`config.mk`:
```
export PLATFORM = asap7
export DESIGN_NAME = display_scan_driver
export DESIGN_NICKNAME = d
export VERILOG_FILES = /design/src/rtl/display_scan_driver_pkg.sv /design/src/rtl/display_scan_bcm_timer.sv /design/src/rtl/display_scan_driver.sv
export SDC_FILE = /design/constraint.sdc
export NUM_CORES = 1
export LEC_CHECK = 0
export ABC_AREA = 1
export BUFFER_PORTS_ARGS = -buffer_cell BUFx4_ASAP7_75t_R
export CAP_MARGIN = 20
export CORE_ASPECT_RATIO = 1.75
export CORE_MARGIN = 3
export CORE_UTILIZATION = 45
export CORNER = BC
export DETAILED_ROUTE_END_ITERATION = 8
export GPL_TIMING_DRIVEN = 0
export PLACE_DENSITY = 0.68
export SLEW_MARGIN = 40
export SYNTH_ARGS = -nofsm -noshare
export SYNTH_HDL_FRONTEND = slang
export SYNTH_SLANG_ARGS = --single-unit
```
`constraint.sdc`:
```
# times in ps, capacitances in fF
create_clock -name clk -period 590 [get_ports clk]
set_input_delay 118 -clock clk [delete_from_list [all_inputs] [get_ports clk]]
set_output_delay 118 -clock clk [all_outputs]
set_load 3 [all_outputs]
```
`src/rtl/display_scan_driver_pkg.sv`:
```
// Shared scan-driver definitions: FSM states, 24-bit pixel layout and BCM plane-bit extraction.
package display_scan_driver_pkg;

   localparam int PIX_W = 24;
   localparam int R_LSB = 16;
   localparam int G_LSB = 8;
   localparam int B_LSB = 0;

   typedef enum logic [2:0] {
      ST_RD_TOP = 3'd0,
      ST_RD_BOT = 3'd1,
      ST_SH_LO  = 3'd2,
      ST_SH_HI  = 3'd3,
      ST_LATCH  = 3'd4,
      ST_SHOW   = 3'd5
   } scan_state_e;

   // {R,G,B} bit at position bit_idx of each 8-bit channel
   function automatic logic [2:0] plane_bits(input logic [PIX_W-1:0] px, input logic [2:0] bit_idx);
      logic [4:0] r_idx;
      logic [4:0] g_idx;
      logic [4:0] b_idx;
      r_idx = 5'(R_LSB) + {2'b00, bit_idx};
      g_idx = 5'(G_LSB) + {2'b00, bit_idx};
      b_idx = 5'(B_LSB) + {2'b00, bit_idx};
      return {px[r_idx], px[g_idx], px[b_idx]};
   endfunction

endpackage

```
`src/rtl/display_scan_bcm_timer.sv`:
```
// BCM show-window timer: loads base_ticks<<plane, counts down to the last SHOW cycle.
// With DISPLAY_SCAN_BRIGHTNESS_EN the OE window is cut to (ticks*brightness)>>8 cycles.
module display_scan_bcm_timer #(
   parameter int base_ticks = 4,
   parameter int BW         = 3,
   parameter int TW         = 10
) (
   input  logic          clk_i,
   input  logic          rst_i,
   input  logic          load_i,
   input  logic          run_i,
   input  logic [BW-1:0] plane_i,
`ifdef DISPLAY_SCAN_BRIGHTNESS_EN
   input  logic [7:0]    brightness_i,
`endif
   output logic          show_active_o,
   output logic          show_done_o
);

   logic [TW-1:0] ticks;
   logic [TW-1:0] rem_q, rem_d;

   assign ticks = TW'(base_ticks) << plane_i;

   always_comb begin
      rem_d = rem_q;
      if (load_i) begin
         rem_d = ticks - TW'(1);
      end else if (run_i && (rem_q != '0)) begin
         rem_d = rem_q - TW'(1);
      end
   end

   always_ff @(posedge clk_i) begin
      if (rst_i) begin
         rem_q <= '0;
      end else begin
         rem_q <= rem_d;
      end
   end

   assign show_done_o = (rem_q == '0);

`ifdef DISPLAY_SCAN_BRIGHTNESS_EN
   localparam int PW = TW + 8;
   logic [PW-1:0] scaled;
   logic [TW-1:0] lim_q, lim_d;

   // OE stays on while the remaining count is at or above ticks-threshold
   assign scaled = PW'(ticks) * PW'(brightness_i);

   always_comb begin
      lim_d = lim_q;
      if (load_i) begin
         lim_d = ticks - TW'(scaled >> 8);
      end
   end

   always_ff @(posedge clk_i) begin
      if (rst_i) begin
         lim_q <= '0;
      end else begin
         lim_q <= lim_d;
      end
   end

   assign show_active_o = (rem_q >= lim_q);
`else
   assign show_active_o = 1'b1;
`endif

endmodule

```
`src/rtl/display_scan_driver.sv`:
```
// HUB75 BCM scan driver: reads the double-buffered memory and shifts/latches/shows each plane.
// Optional DISPLAY_SCAN_BRIGHTNESS_EN adds a brightness input that trims the OE window.
module display_scan_driver
   import display_scan_driver_pkg::*;
#(
   parameter int rows       = 8,
   parameter int columns    = 32,
   parameter int color_bits = 8,
   parameter int base_ticks = 4
) (
   input  logic                       clk,
   input  logic                       rst,
   input  logic                       flip_req,
   output logic                       flip_ack,
   output logic                       frame_done,
   output logic                       flip,
   output logic [$clog2(rows)-1:0]    rrow,
   output logic [$clog2(columns)-1:0] rcol,
   input  logic [PIX_W-1:0]           rdata,
`ifdef DISPLAY_SCAN_BRIGHTNESS_EN
   input  logic [7:0]                 brightness,
`endif
   output logic [2:0]                 hub_rgb0,
   output logic [2:0]                 hub_rgb1,
   output logic                       hub_clk,
   output logic                       hub_lat,
   output logic                       hub_oe,
   output logic [$clog2(rows/2)-1:0]  hub_addr
);

   localparam int HALF = rows / 2;
   localparam int AW   = $clog2(HALF);
   localparam int RW   = $clog2(rows);
   localparam int CW   = $clog2(columns);
   localparam int BW   = (color_bits > 1) ? $clog2(color_bits) : 1;
   localparam int MAXT = base_ticks << (color_bits - 1);
   localparam int TW   = $clog2(MAXT + 1);

   scan_state_e   state_q, state_d;
   logic [AW-1:0] a_q, a_d;
   logic [BW-1:0] b_q, b_d;
   logic [CW-1:0] c_q, c_d;
   logic [2:0]    top_q, top_d;
   logic [2:0]    rgb0_q, rgb0_d;
   logic [2:0]    rgb1_q, rgb1_d;
   logic [AW-1:0] addr_q, addr_d;
   logic          flip_q, flip_d;
   logic          pending_q, pending_d;
   logic          done_q, done_d;
   logic          ack_q, ack_d;

   logic          timer_load;
   logic          timer_run;
   logic          show_active;
   logic          show_done;
   logic [2:0]    bit_idx;

   assign bit_idx = 3'(8 - color_bits) + 3'(b_q);

   display_scan_bcm_timer #(
      .base_ticks (base_ticks),
      .BW         (BW),
      .TW         (TW)
   ) u_timer (
      .clk_i         (clk),
      .rst_i         (rst),
      .load_i        (timer_load),
      .run_i         (timer_run),
      .plane_i       (b_q),
`ifdef DISPLAY_SCAN_BRIGHTNESS_EN
      .brightness_i  (brightness),
`endif
      .show_active_o (show_active),
      .show_done_o   (show_done)
   );

   always_comb begin
      state_d    = state_q;
      a_d        = a_q;
      b_d        = b_q;
      c_d        = c_q;
      top_d      = top_q;
      rgb0_d     = rgb0_q;
      rgb1_d     = rgb1_q;
      addr_d     = addr_q;
      flip_d     = flip_q;
      pending_d  = pending_q | flip_req;
      done_d     = 1'b0;
      ack_d      = 1'b0;
      timer_load = 1'b0;
      timer_run  = 1'b0;
      unique case (state_q)
         ST_RD_TOP: state_d = ST_RD_BOT;
         ST_RD_BOT: begin
            top_d   = plane_bits(rdata, bit_idx);
            state_d = ST_SH_LO;
         end
         ST_SH_LO: begin
            rgb0_d  = top_q;
            rgb1_d  = plane_bits(rdata, bit_idx);
            state_d = ST_SH_HI;
         end
         ST_SH_HI: begin
            if (c_q == CW'(columns - 1)) begin
               c_d     = '0;
               state_d = ST_LATCH;
            end else begin
               c_d     = c_q + CW'(1);
               state_d = ST_RD_TOP;
            end
         end
         ST_LATCH: begin
            addr_d     = a_q;
            timer_load = 1'b1;
            state_d    = ST_SHOW;
         end
         ST_SHOW: begin
            timer_run = 1'b1;
            if (show_done) begin
               state_d = ST_RD_TOP;
               if (b_q == BW'(color_bits - 1)) begin
                  b_d = '0;
                  if (a_q == AW'(HALF - 1)) begin
                     // frame boundary: the only place the buffer select may move
                     a_d       = '0;
                     done_d    = 1'b1;
                     pending_d = 1'b0;
                     if (pending_q || flip_req) begin
                        flip_d = ~flip_q;
                        ack_d  = 1'b1;
                     end
                  end else begin
                     a_d = a_q + AW'(1);
                  end
               end else begin
                  b_d = b_q + BW'(1);
               end
            end
         end
         default: state_d = ST_RD_TOP;
      endcase
   end

   always_ff @(posedge clk) begin
      if (rst) begin
         state_q   <= ST_RD_TOP;
         a_q       <= '0;
         b_q       <= '0;
         c_q       <= '0;
         top_q     <= '0;
         rgb0_q    <= '0;
         rgb1_q    <= '0;
         addr_q    <= '0;
         flip_q    <= 1'b0;
         pending_q <= 1'b0;
         done_q    <= 1'b0;
         ack_q     <= 1'b0;
      end else begin
         state_q   <= state_d;
         a_q       <= a_d;
         b_q       <= b_d;
         c_q       <= c_d;
         top_q     <= top_d;
         rgb0_q    <= rgb0_d;
         rgb1_q    <= rgb1_d;
         addr_q    <= addr_d;
         flip_q    <= flip_d;
         pending_q <= pending_d;
         done_q    <= done_d;
         ack_q     <= ack_d;
      end
   end

   assign rrow       = (state_q == ST_RD_TOP) ? RW'(a_q) : (RW'(a_q) + RW'(HALF));
   assign rcol       = c_q;
   assign hub_clk    = (state_q == ST_SH_HI);
   assign hub_lat    = (state_q == ST_LATCH);
   assign hub_oe     = !((state_q == ST_SHOW) && show_active);
   assign hub_rgb0   = rgb0_q;
   assign hub_rgb1   = rgb1_q;
   assign hub_addr   = addr_q;
   assign flip       = flip_q;
   assign frame_done = done_q;
   assign flip_ack   = ack_q;

endmodule

```
Word level (Yosys, flattened, before mapping). Cells that the tools add are included. Widths: inputs -> output; s select.

Add/subtract/negate cells: 8. Multiply operators: 0. Divide/modulo/power cells: 0. $lt $le $gt $ge: 3. Equality and inequality tests: 9. Shifts and indexed selects: 1. Mux-type cells: 23. Bitwise logic cells: 6. Reduce and logical (&&, ||, !) cells: 12.

Operators by type and width (count): $mux 10 (2); $sub 10x1->10 const B (2); $pmux 3 s6 (1); $lt 5x6->1 const B (2); $mux 3 (4); $mux 1 (11); $bmux 1 s5 (2); $logic_not 10->1 (1); $reduce_bool 10->1 (1); $shl 3x3->10 const A (1); $eq 3x3->1 const B (3); $eq 3x2->1 const B (2); $lt 3x6->1 const B (1); $add 4x3->5 const A (1); $add 5x1->5 const B (1); $add 5x3->5 const A (1); $eq 5x5->1 const B (1); $mux 5 (1); $not 1->1 (5); $reduce_and 5->1 (1); $reduce_or 5->1 (1); $reduce_or 4->1 (1); $add 2x3->3 const B (1); $add 3x1->3 const B (1); 14 further kinds (14).

Bits in registers: 38. Latch bits: 0. Bits in writable memories: 0. Memory bits (read-only): 0. Output and inout bits: 22. Memories kept: 0.

Depth between registers and ports, before layout. Gate-level depths: netlist of run 1.

Word-level depth: 5. Gate-level depth with buffers: 10.

Modules after synthesis. A second synthesis of run 1 with hierarchy kept.

Cells, all modules: 332. Area, all modules: 39.541 um2.

By module, submodules not included: display_scan_driver (times used 1, cells an instance 210, area each 25.530 um2); display_scan_bcm_timer (times used 1, cells an instance 122, area each 14.011 um2).

Least setup slack after synthesis of run 1. No wires, ideal clock.

Kind: flip-flop to output port. Start point: register state_q[0]. End point: output port hub_clk. Arrival: 105.7 ps. Required time: 472.0 ps. Slack: 366.3 ps. Cell stages (with the launch flop): 4. Path through: DFFHQNx1 INVx1 AND3x1 BUFx2.

Cells in the longest elaborated chain, start to end: 1.

RTL lines: start: declaration (RTL line display_scan_driver.sv:39) `scan_state_e state_q, state_d;`; start signal: assignment (RTL line display_scan_driver.sv:159) `state_q <= state_d;`; $eq 3x2->1 (RTL line display_scan_driver.sv:176) `assign hub_clk = (state_q == ST_SH_HI);`; end: declaration (RTL line display_scan_driver.sv:25) `output logic hub_clk,`.

Every way passes these cells.

Worst setup path in the final report of run 1.
Start point: register state_q[1]. End point: output port hub_lat.

Cells in the longest elaborated chain, start to end: 1.

RTL lines: $eq 3x3->1 (RTL line display_scan_driver.sv:177) `assign hub_lat = (state_q == ST_LATCH);`; end: declaration (RTL line display_scan_driver.sv:26) `output logic hub_lat,`.

Every way passes these cells.

==> results.rst, run 1 <==
.. list-table::
   :header-rows: 1

   * - Metric
     - Value
   * - Run status
     - complete, no violations
   * - Worst-path maximum fanout
     - 7
   * - Number of buffer cells added on primary ports
     - 48
   * - Number of cells on the worst reg-to-reg path
     - 8
   * - Wirelength, routed
     - 721 um
   * - Slowest-stage cell, CP
     - DFFHQNx1_ASAP7_75t_R
   * - Number of antenna repair diodes
     - 0
   * - Total of warnings raised by yosys
     - 1
   * - Final max-slew violation count
     - 0
   * - # setup viols final
     - 0
   * - Fillers
     - 422
   * - Final net count
     - 347
   * - Required @ worst endpoint
     - 472 ps
   * - Sum of negative setup slack
     - 0 ps
   * - Clock transition at the register clock pins on the worst setup and hold paths after CTS
     - 18 ps
   * - CTS tree
     - done
   * - Total routing usage reported by global routing
     - 4.20%
   * - Slew Limit Headroom
     - 79.9%
   * - Later-pin clock latency in the skew report
     - 43 ps
   * - Syn Nets
     - 292
   * - Worst Setup Start Kind
     - register
   * - Cts-stage hold buffer count
     - 0
   * - Fraction of layout instances using a drive strength above 1
     - 36.8%
   * - Crit path buf inv count
     - 1
   * - Post-synth ARST share
     - 0%
   * - Total stage count of the critical path
     - 3
   * - Largest net degree at the start of global routing
     - 13
   * - Number of remaining DRC errors
     - 0
   * - Tightest Hold Check Type
     - register to register
   * - Num ports
     - 49
   * - Gpl congestion
     - 0.508
   * - Number of register bits inferred by synthesis
     - 38
   * - Die width
     - 12.5 um
   * - Die H
     - 17.3 um
   * - DP HPWL
     - 614 um
   * - Multi-input combinational cell area
     - 18.6 um2
   * - Number of gates resized after CTS
     - 0
   * - Core area
     - 69.4 um2
   * - First-pass iteration count of the detailed router
     - 2
   * - Sequential standard cell area
     - 11.1 um2
   * - Data arrival at the endpoint of the critical path
     - 184 ps
   * - Mean cell area of the mapped netlist
     - 0.124 um2
   * - Highest ir drop seen on vdd
     - 1.98 mV
   * - Part of the cycle the worst path needs
     - 51.2%
   * - Share of the yosys chip area belonging to registers
     - 33.7%
   * - Power per cell area
     - 5460 nW/um2
   * - Level count of the clock H-tree
     - 2
   * - Initial core utilization
     - 47.3%
   * - Post-detailed-route wirelength per cell
     - 1.80 um
   * - Leakage power
     - 28.1 nW
   * - Via Count
     - 2313
   * - RSZ-0062 raised after global routing
     - false
   * - Layout-stage area growth over the synthesis result
     - 26.0%
   * - Max-cap violations
     - 0
   * - Antenna violation net count after detailed routing
     - 0
   * - Number of rows in the core area
     - 40
   * - Main synth FF type
     - DFFHQNx1_ASAP7_75t_R
   * - Worst hold path stage count
     - 1
   * - Worst setup EP type
     - primary output
   * - Achievable frequency
     - 3310 MHz
   * - Final Util
     - 59.6%
   * - Kind of critical path
     - register to primary output
   * - Cell at the root of the clock tree
     - BUFx4_ASAP7_75t_R
   * - Vias in the first global route
     - 2330
   * - Clock Skews
     - 2.79 ps
   * - Slew at the pin closest to its max-slew limit
     - 64.3 ps
   * - Hold violation count in the final report
     - 0
   * - Number of distinct standard cells referenced by the synthesized netlist
     - 30
   * - Remaining global-route overflow
     - 0
   * - Ordered list of cells on the worst path
     - NAND2x2 > NOR2x2 > BUFx4
   * - Mapped Area
     - 32.8 um2
   * - Family of cells with the greatest summed delay on the critical path
     - flip-flops
   * - Slowest stage delay, CP
     - 62 ps
   * - Number of violations reported at the end of detailed-routing iteration 0
     - 48
   * - Total clock sinks
     - 38
   * - Minimum clock period
     - 302 ps
   * - Number of vias per cell
     - 5.77
   * - Post-CTS Repair Setup Buffers
     - 0
   * - Number of buffers between clock root and the deepest sink
     - 2
   * - Die area
     - 216 um2
   * - First-pass GRT wire length
     - 1130 um
   * - Number of buffers created by CTS
     - 5
   * - Number of standard cells after synthesis
     - 265
[cells in the mapped netlist, types with 4 or more instances]
cell type	n	share of area (%)
OAI21x1_ASAP7_75t_R	12	4.3
NAND3x1_ASAP7_75t_R	5	2.4
AO21x1_ASAP7_75t_R	26	6.9
NOR2x1_ASAP7_75t_R	19	5.1
NAND2x2_ASAP7_75t_R	5	2.2
BUFx2_ASAP7_75t_R	6	1.3
AND3x1_ASAP7_75t_R	17	4.5
INVx1_ASAP7_75t_R	34	4.5
AO221x1_ASAP7_75t_R	6	2.7
OA21x2_ASAP7_75t_R	23	7.1
AOI21x1_ASAP7_75t_R	16	5.7
AND2x2_ASAP7_75t_R	8	2.1
INVx3_ASAP7_75t_R	4	0.89
NAND2x1_ASAP7_75t_R	22	5.9
DFFHQNx1_ASAP7_75t_R	38	34
BUFx6f_ASAP7_75t_R	4	1.8
[area by class of cell]
cell class                      count  area share [%]
Multi-Input combinational cell    174            44.9
Sequential cell                    38            26.8
Timing Repair Buffer               48            11.8
Tap cell                           80            5.64
Inverter                           41            4.79
Clock buffer                        8            3.14
Buffer                             12            2.89
[layer usage]
metal / GRT usage (%) / routed length [um]
M2: 6.75 / 226
M3: 8.74 / 354
M4: 1.56 / 43
M5: 3.49 / 96
M6: 0 / 0
M7: 0 / 0
[power breakdown]
part           leakage, nW   total, W  internal, W  switching [W]
sequential            6.23   0.000104     0.000101     0.00000294
clock                 1.15  0.0000940    0.0000582      0.0000358
combinational         20.8  0.0000278    0.0000150      0.0000128
total                 28.1   0.000226     0.000174      0.0000515
[sequential cells by signal, summed over array words and instances, names as in the netlist]
signal	flops
state_q	3
top_q	3
b_q	3
pending_q	1
hub_rgb0	3
a_q	2
flip_ack	1
hub_rgb1	3
rcol	5
hub_addr	2
flip	1
frame_done	1
u_timer.rem_q	10
[cells by family (layout without fill, tap and decap cells)]
kind of cell | after synthesis | in the layout | share of synthesized area, %
flip-flops | 38 | 38 | 33.7
buffers and inverters | 53 | 109 | 9.68
AO/OA/AOI/OAI | 87 | 87 | 28.4
XOR/XNOR | 4 | 4 | 2.04
AND/OR/NAND/NOR | 83 | 83 | 26.2
[stage by stage]
stage	area [um2]	total power (W)	hold WS (ps)	setup WS, ps	cells
2_1_floorplan	32.8	0.000124	35.1	366	265
3_3_place_gp	40.1	0.000136	36.0	337	393
3_5_place_dp	40.1	0.000136	36.4	337	393
4_1_cts	41.4	0.000227	36.6	288	401
5_1_grt	41.4	0.000231	37.7	280	401
6_report	41.4	0.000226	36.2	288	401
[worst paths after layout]
| kind | from | end | slack [ps] |
|---|---|---|---|
| min reg2reg | hub_rgb0[0] | hub_rgb0[0] | 36 |
| min | hub_rgb0[0] | hub_rgb0[0] | 36 |
| max reg2reg | state_q[1] | u_timer.rem_q[9] | 374 |
| max | state_q[1] | hub_lat | 288 |
[worst reg2reg max path: stages (launching register included)]
cell and delay [ps]:
DFFHQNx1_ASAP7_75t_R 62, NAND2x2_ASAP7_75t_R 30, NOR2x2_ASAP7_75t_R 22, NAND2x2_ASAP7_75t_R 17, NAND2x2_ASAP7_75t_R 13, NOR3x2_ASAP7_75t_R 18
NAND3x1_ASAP7_75t_R 16, XOR2x1_ASAP7_75t_R 21, AOI21x1_ASAP7_75t_R 9
[layout by cell type, fill, tap and decap left out, types with 3 or more instances in the layout]
master / count
OAI22x1_ASAP7_75t_R: 3
INVx1_ASAP7_75t_R: 34
BUFx6f_ASAP7_75t_R: 4
AO21x1_ASAP7_75t_R: 26
AND3x1_ASAP7_75t_R: 17
NAND2x2_ASAP7_75t_R: 5
NAND3x1_ASAP7_75t_R: 5
AOI21x1_ASAP7_75t_R: 16
AO221x1_ASAP7_75t_R: 6
NOR2x1_ASAP7_75t_R: 19
INVx3_ASAP7_75t_R: 4
BUFx4_ASAP7_75t_R: 53
OAI21x1_ASAP7_75t_R: 12
DFFHQNx1_ASAP7_75t_R: 38
OA21x2_ASAP7_75t_R: 23
NAND2x1_ASAP7_75t_R: 22
BUFx2_ASAP7_75t_R: 6
AND2x2_ASAP7_75t_R: 8
Power figures use the tool's default switching activity.
==> run 2, diff against run 1 <==
ABC_AREA = 0   (was 1)
PLACE_DENSITY = 0.69   (was 0.68)
clock period = 280 ps   (was 590 ps; I/O delays follow)
==> run 2 against run 1 <==
Compared with the run above:
- worst setup slack worse by 270 ps
- non-clock buffer count up 1
- critical path type unchanged
- sequential share of layout area up 1.1 points
- combinational power up 110%
- critical path depth up 3
- flip-flop and latch count unchanged
==> results.rst, run 2 <==
.. list-table::
   :header-rows: 1

   * - Metric
     - Value
   * - Most frequent cells after synthesis
     - 38 x DFFHQNx1_ASAP7_75t_R, 28 x INVx1_ASAP7_75t_R, 21 x AND2x2_ASAP7_75t_R
   * - Core area
     - 67.7 um2 (-2.5%)
   * - First element of the critical path
     - state_q[0]
   * - Number of buffer cells added on primary ports
     - 47 (-2.1%)
   * - Commonest non-fill, non-tap cell in the layout
     - BUFx4_ASAP7_75t_R
   * - Fraction of layout instances using a drive strength above 1
     - 44.0% (+7.3 points)
   * - Level count of the clock H-tree
     - 2 (unchanged)
   * - Worst reg2reg startpoint
     - state_q[0]
   * - Initial core utilization
     - 46.3% (-0.97 points)
   * - Gpl congestion
     - 0.491 (-3.3%)
   * - Worst setup EP type
     - primary output
   * - Cell with the most instances after synthesis
     - DFFHQNx1_ASAP7_75t_R
   * - Syn Nets
     - 274 (-6.2%)
   * - Max-cap violations
     - 0 (unchanged)
   * - Sum of negative setup slack
     - 0 ps (unchanged)
   * - Area of all placed cells without fillers
     - 39.8 um2 (-3.8%)
   * - Number of buffers between clock root and the deepest sink
     - 2 (unchanged)
   * - Later-pin clock latency in the skew report
     - 43 ps (about the same)
   * - Clock transition at the register clock pins on the worst setup and hold paths after CTS
     - 17 ps (about the same)
   * - Kind of critical path
     - register to primary output
   * - Number of antenna repair diodes
     - 0 (unchanged)
   * - Number of buffers created by CTS
     - 5 (unchanged)
   * - Remaining global-route overflow
     - 0 (unchanged)
   * - Share of the synthesized area in compound gates (AO/OA/AOI/OAI)
     - 25.3% (-3.1 points)
   * - Num ports
     - 49 (unchanged)
   * - Highest ir drop seen on vdd
     - 4.99 mV (+150%)
   * - Hold Crit Start
     - rst
   * - Place WS
     - 62.9 ps (-274 ps)
   * - Required @ worst endpoint
     - 224 ps (-248 ps)
   * - Share of the synthesized netlist area taken by xor and xnor gates
     - 3.58% (+1.5 points)
   * - # setup viols final
     - 0 (unchanged)
   * - Leakage power
     - 26.6 nW (-5.5%)
   * - Run status
     - complete, no violations
   * - Final Util
     - 58.8% (-0.81 points)
   * - Data arrival at the endpoint of the critical path
     - 209 ps (+24 ps)
   * - Cts-stage hold buffer count
     - 0 (unchanged)
   * - Slowest stage delay, CP
     - 59 ps (-3 ps)
   * - Largest net degree at the start of global routing
     - 13 (unchanged)
   * - Mean cell area of the mapped netlist
     - 0.127 um2 (+2.4%)
   * - Number of instances in the placed design
     - 374 (-4.8%)
   * - Number of gates resized after CTS
     - 0 (unchanged)
   * - Worst Setup Start Kind
     - register
   * - Family of cells with the greatest summed delay on the critical path
     - buffers and inverters
   * - Register name with the most flops
     - u_timer.rem_q
   * - Total clock sinks
     - 38 (unchanged)
   * - Post-detailed-route wirelength per cell
     - 1.81 um (+0.75%)
   * - Die width
     - 12.3 um (-1.2%)
   * - Area leader, netlist
     - DFFHQNx1_ASAP7_75t_R
   * - Main synth FF type
     - DFFHQNx1_ASAP7_75t_R
   * - Post-CTS Repair Setup Buffers
     - 0 (unchanged)
   * - Minimum clock period
     - 265 ps
   * - Number of rows in the core area
     - 40 (unchanged)
   * - DP HPWL
     - 569 um (-7.3%)
   * - Antenna violation net count after detailed routing
     - 0 (unchanged)
   * - Cell at the root of the clock tree
     - BUFx4_ASAP7_75t_R
   * - Power per cell area
     - 11800 nW/um2 (+120%)
   * - Wirelength, routed
     - 692 um (-4.0%)
   * - Top post-synthesis cells by area
     - DFFHQNx1_ASAP7_75t_R 35%, AND2x2_ASAP7_75t_R 5.9%, AO21x1_ASAP7_75t_R 5.0%, NAND2x1_ASAP7_75t_R 5.0%, OA211x2_ASAP7_75t_R 4.8%
   * - Share of the yosys chip area belonging to registers
     - 35.3% (+1.6 points)
   * - Slew at the pin closest to its max-slew limit
     - 61.7 ps (-2.57 ps)
   * - Final net count
     - 328 (-5.5%)
   * - Number of cells in the finished layout apart from fillers
     - 382 (-4.7%)
   * - Leading cell types in the layout, fill and taps excluded
     - 52 x BUFx4_ASAP7_75t_R, 38 x DFFHQNx1_ASAP7_75t_R, 28 x INVx1_ASAP7_75t_R, 21 x AND2x2_ASAP7_75t_R
   * - Number of violations reported at the end of detailed-routing iteration 0
     - 46 (-4.2%)
   * - Die H
     - 17.0 um (-1.5%)
   * - First-pass iteration count of the detailed router
     - 3 (+1)
   * - Tightest Hold Check Type
     - primary input to register
   * - Via Count
     - 2299 (-0.61%)
   * - RSZ-0062 raised after global routing
     - false
   * - Crit path buf inv count
     - 5 (+4)
   * - Ordered list of cells on the worst path
     - INVx3 > OR3x1 > BUFx6f > INVx5 > BUFx4f > BUFx4
   * - First-pass GRT wire length
     - 1090 um (-3.6%)
   * - Placed inst area
     - 38.5 um2 (-4.0%)
   * - Slowest-stage cell, CP
     - DFFHQNx1_ASAP7_75t_R
   * - Slew Limit Headroom
     - 80.7% (+0.80 points)
   * - Worst setup margin
     - 15.5 ps (-272 ps)
   * - Final max-slew violation count
     - 0 (unchanged)
   * - Part of the cycle the worst path needs
     - 94.5%
   * - Vias in the first global route
     - 2196 (-5.8%)
   * - Number of distinct standard cells referenced by the synthesized netlist
     - 35 (+17%)
   * - Post-synth ARST share
     - 0% (unchanged)
   * - Layout-stage area growth over the synthesis result
     - 26.9%
   * - Die area
     - 210 um2 (-2.7%)
   * - Flip-flop count of the largest register after layout
     - 10 (unchanged)
   * - Simple logic cell fraction of the synthesized area
     - 26.2% (+0.032 points)
   * - Main combinational cell family by area after synthesis
     - simple AND/OR/NAND/NOR gates
   * - Worst-path maximum fanout
     - 10 (+3)
   * - Hold violation count in the final report
     - 0 (unchanged)
   * - Number of remaining DRC errors
     - 0 (unchanged)
   * - Achievable frequency
     - 3780 MHz
   * - Total of warnings raised by yosys
     - 1 (unchanged)
   * - Fillers
     - 402 (-4.7%)
   * - Number of register bits inferred by synthesis
     - 38 (unchanged)
   * - Number of vias per cell
     - 6.02 (+4.3%)
   * - Portion of synthesized cell area occupied by the leading cell type
     - 35.3% (+1.6 points)
   * - Synthesized-area fraction occupied by adder cells
     - 0% (unchanged)
   * - Number of standard cells after synthesis
     - 247 (-6.8%)
   * - CTS tree
     - done
   * - Total routing usage reported by global routing
     - 4.09% (-0.11 points)
   * - Clock Skews
     - 2.39 ps (-0.398 ps)
   * - Mapped Area
     - 31.3 um2 (-4.5%)
-- run 2: kinds of logic (layout without fill, tap and decap cells) --
family	after synthesis	after routing
buf+inv	47	102
xor+xnor	7	7
flops	38	38
simple gates	89	89
compound gates	66	66
-- run 2: final cells by class --
cell class                 instances  area, um2  share of cell area (%)
buffer                            14       1.37                    3.45
clock buffer                       8       1.30                    3.26
tap                               80       2.33                    5.87
multi-input combinational        162       17.2                    43.4
timing repair buffer              47       4.80                    12.1
inverter                          33       1.65                    4.14
sequential                        38       11.1                    27.9
-- run 2: routing by layer --
metal / track usage (%) / routed length (um) / vias to the layer above
M6: 0 / 0 / 0
M3: 8.65 / 353 / 88
M4: 2.12 / 59 / 42
M5: 2.69 / 63 / 0
M2: 6.56 / 216 / 1212
M7: 0 / 0 / -
M1: - / - / 957
-- run 2: final timing paths --
| check | slack [ps] | cells past startpoint | to |
|---|---|---|---|
| hold / removal | 26 | 2 | hub_rgb1[2] |
| hold reg to reg | 47 | 2 | u_timer.rem_q[9] |
| setup reg to reg | 71 | 8 | u_timer.rem_q[8] |
| setup / recovery | 15 | 6 | hub_lat |
-- run 2: where the power goes --
| part | internal [W] | switching [W] |
|---|---|---|
| clock | 0.000123 | 0.0000736 |
| combinational | 0.0000332 | 0.0000250 |
| sequential | 0.000211 | 0.00000360 |
-- run 2: per-stage QoR --
stage | hold slack (ps) | total power [W]
after floorplan | 44.0 | 0.000258
after detailed placement | 46.5 | 0.000281
after CTS | 25.8 | 0.000472
after global placement | 46.2 | 0.000281
final | 26.1 | 0.000469
after global routing | 25.8 | 0.000480
-- run 2: worst reg2reg max path: cells and delay by family, from the launching register on --
kind                   cells  stage delay, ps
AND/OR/NAND/NOR            2              54
buffers and inverters      4              59
flip-flops                 1              59
AO/OA/AOI/OAI              2              31
==> run 3, diff against run 2 <==
PLACE_DENSITY = 0.68   (was 0.69)
RECOVER_POWER = 25   (was default)
==> run 3 against run 2 <==
Compared with the run above:
- combinational power decreased by 1%
- fmax about the same
- power decreased by 10%
- clock power decreased by 23%
- routed wire length increased by 5.3%
- via count increased by 0.30%
- clock-buffer cell count unchanged
- core utilization decreased by 0.91 points
- worst hold slack improved by 1.0 ps
- sequential share of layout area increased by 0.44 points
- largest power group unchanged
==> results.rst, run 3 (same netlist as run 2, synthesis figures left out) <==
.. list-table::
   :header-rows: 1

   * - Metric
     - Value
   * - Wirelength, routed
     - 729 um (+5.3%)
   * - Internal Power
     - 0.000324 W (-12%)
   * - Later-pin clock latency in the skew report
     - 43 ps (about the same)
   * - Number of vias per cell
     - 6.04 (+0.30%)
   * - Hold Crit Start
     - rst
   * - Number of buffer cells added on primary ports
     - 47 (unchanged)
   * - First-pass GRT wire length
     - 1130 um (+3.9%)
   * - Slew Limit Headroom
     - 79.6% (-1.1 points)
   * - Worst hold path stage count
     - 2 (unchanged)
   * - Level count of the clock H-tree
     - 2 (unchanged)
   * - Worst reg2reg startpoint
     - state_q[2]
   * - Leading cell types in the layout, fill and taps excluded
     - 52 x BUFx4_ASAP7_75t_R, 38 x DFFHQNx1_ASAP7_75t_R, 29 x INVx1_ASAP7_75t_R, 21 x AND2x2_ASAP7_75t_R, 19 x NAND2x1_ASAP7_75t_R
   * - Number of antenna repair diodes
     - 0 (unchanged)
   * - Die H
     - 17.0 um (unchanged)
   * - Sum of negative setup slack
     - 0 ps (unchanged)
   * - Number of buffers created by CTS
     - 5 (unchanged)
   * - Total routing usage reported by global routing
     - 4.29% (+0.20 points)
   * - Vias in the first global route
     - 2357 (+7.3%)
   * - Power per cell area
     - 10800 nW/um2 (-8.6%)
   * - DP HPWL
     - 592 um (+4.0%)
   * - Worst setup EP type
     - primary output
   * - Sequential standard cell area
     - 11.1 um2 (unchanged)
   * - Fraction of layout instances using a drive strength above 1
     - 43.0% (-0.99 points)
   * - Initial core utilization
     - 46.3% (unchanged)
   * - Gpl congestion
     - 0.499 (+1.7%)
   * - Die area
     - 210 um2 (unchanged)
   * - Part of the cycle the worst path needs
     - 94.5% (about the same)
   * - Kind of critical path
     - register to primary output
   * - Clock Skews
     - 2.63 ps (+0.243 ps)
   * - Largest net degree at the start of global routing
     - 12 (-1)
   * - Run status
     - complete, no violations
   * - Commonest non-fill, non-tap cell in the layout
     - BUFx4_ASAP7_75t_R
   * - Data arrival at the endpoint of the critical path
     - 209 ps (about the same)
   * - Number of remaining DRC errors
     - 0 (unchanged)
   * - Number of cells on the worst reg-to-reg path
     - 7 (-1)
   * - Number of buffers between clock root and the deepest sink
     - 2 (unchanged)
   * - Remaining global-route overflow
     - 0 (unchanged)
   * - Post-detailed-route wirelength per cell
     - 1.91 um (+5.3%)
   * - Number of rows in the core area
     - 40 (unchanged)
   * - Tightest Hold Check Type
     - primary input to register
   * - Portion of total power attributed to combinational logic
     - 13.6% (+1.2 points)
   * - Hold violation count in the final report
     - 0 (unchanged)
   * - Clock transition at the register clock pins on the worst setup and hold paths after CTS
     - 18 ps (about the same)
   * - Flip-flop count of the largest register after layout
     - 10 (unchanged)
   * - Total clock sinks
     - 38 (unchanged)
   * - Leakage power
     - 25.7 nW (-3.3%)
   * - Worst-path maximum fanout
     - 10 (unchanged)
   * - Final max-slew violation count
     - 0 (unchanged)
   * - Post-CTS Repair Setup Buffers
     - 0 (unchanged)
   * - Slowest stage delay, CP
     - 59 ps (about the same)
   * - Core area
     - 67.7 um2 (unchanged)
   * - Number of gates resized after CTS
     - 0 (unchanged)
   * - Via Count
     - 2306 (+0.30%)
   * - Register name with the most flops
     - u_timer.rem_q
   * - Highest ir drop seen on vdd
     - 3.48 mV (-30%)
   * - Net switching share of the total power
     - 23.4% (+1.6 points)
   * - Num ports
     - 49 (unchanged)
   * - Sequential power share
     - 50.8% (+5.0 points)
   * - Cts-stage hold buffer count
     - 0 (unchanged)
   * - Fillers
     - 391 (-2.7%)
   * - Antenna violation net count after detailed routing
     - 0 (unchanged)
   * - Ordered list of cells on the worst path
     - INVx3 > OR3x1 > BUFx6f > INVx5 > BUFx4f > BUFx4
   * - Final net count
     - 328 (unchanged)
   * - Slowest-stage cell, CP
     - DFFHQNx1_ASAP7_75t_R
   * - # setup viols final
     - 0 (unchanged)
   * - Relative contribution of the clock network to total power
     - 35.5% (-6.3 points)
   * - Multi-input combinational cell area
     - 17.2 um2 (-0.42%)
   * - RSZ-0062 raised after global routing
     - false
   * - Max-cap violations
     - 0 (unchanged)
   * - Slew at the pin closest to its max-slew limit
     - 65.2 ps (+3.47 ps)
   * - Number of violations reported at the end of detailed-routing iteration 0
     - 50 (+8.7%)
   * - Required @ worst endpoint
     - 224 ps (about the same)
   * - Layout-stage area growth over the synthesis result
     - 24.9%
   * - Worst Setup Start Kind
     - register
   * - Worst setup margin
     - 15.3 ps (-0.224 ps)
   * - Cell at the root of the clock tree
     - BUFx4_ASAP7_75t_R
   * - First element of the critical path
     - state_q[0]
   * - Minimum clock period
     - 265 ps (+0.225 ps)
   * - Achievable frequency
     - 3780 MHz (about the same)
   * - CTS tree
     - done
   * - First-pass iteration count of the detailed router
     - 2 (-1)
   * - Die width
     - 12.3 um (unchanged)
   * - Place WS
     - 63.8 ps (+0.917 ps)
   * - Total net switching power
     - 0.0000988 W (-3.3%)
-- run 3: cell count changes in the layout (fill, tap and decap cells not counted) --
cell                 change
BUFx2_ASAP7_75t_R        +3
AND3x2_ASAP7_75t_R       -1
INVx1_ASAP7_75t_R        +1
BUFx24_ASAP7_75t_R       -1
INVx3_ASAP7_75t_R        -1
NAND2x1_ASAP7_75t_R      +1
AND3x1_ASAP7_75t_R       +1
BUFx6f_ASAP7_75t_R       -2
NAND2x2_ASAP7_75t_R      -1
-- run 3: power groups by stage --
stage,Sequential [W],Clock (W),Combinational [W]
after floorplan,0.000222,0,0.0000365
after global placement,0.000222,0,0.0000586
after detailed placement,0.000222,0,0.0000590
after CTS,0.000215,0.000152,0.0000591
after global routing,0.000215,0.000159,0.0000608
final,0.000215,0.000150,0.0000576
-- run 3: area by class of cell --
type,count,area share (%)
Multi-Input combinational cell,162,43.9
Tap cell,80,5.96
Buffer,14,3.13
Clock buffer,8,2.38
Inverter,33,4.13
Sequential cell,38,28.3
Timing Repair Buffer,47,12.2
-- run 3: per-stage QoR --
step	cell area, um2	hold WS (ps)	instances	total power [W]	utilization (%)
CTS	39.4	25.8	382	0.000427	58.3
global route	39.2	26.0	382	0.000434	57.9
floorplan	31.3	44.0	247	0.000258	-
detailed placement	38.5	46.2	374	0.000281	56.9
global placement	38.5	45.1	374	0.000281	56.9
finish	39.2	27.1	382	0.000422	57.9
-- run 3: path summary, 6_finish.rpt --
kind / endpoint / slack, ps
worst max register to register: flip / 65
worst min-delay path: hub_rgb1[2] / 27
worst max-delay path: hub_lat / 15
worst min register to register: u_timer.rem_q[9] / 47
-- run 3: worst max-delay path: cells and delay by family, from the launching register on --
family                 cells  cell delay [ps]
buffers and inverters      5               79
flip-flops                 1               59
AND/OR/NAND/NOR            1               25
-- run 3: layer usage --
metal / vias to the layer above / track usage (%) / routed length [um] / part of all wire, %
M3: 84 / 8.54 / 336 / 46
M2: 1209 / 6.88 / 233 / 32
M5: 0 / 3.60 / 98 / 13
M6: 0 / 0 / 0 / 0
M7: - / 0 / 0 / 0
M4: 56 / 2.18 / 61 / 8.4
M1: 957 / - / - / -
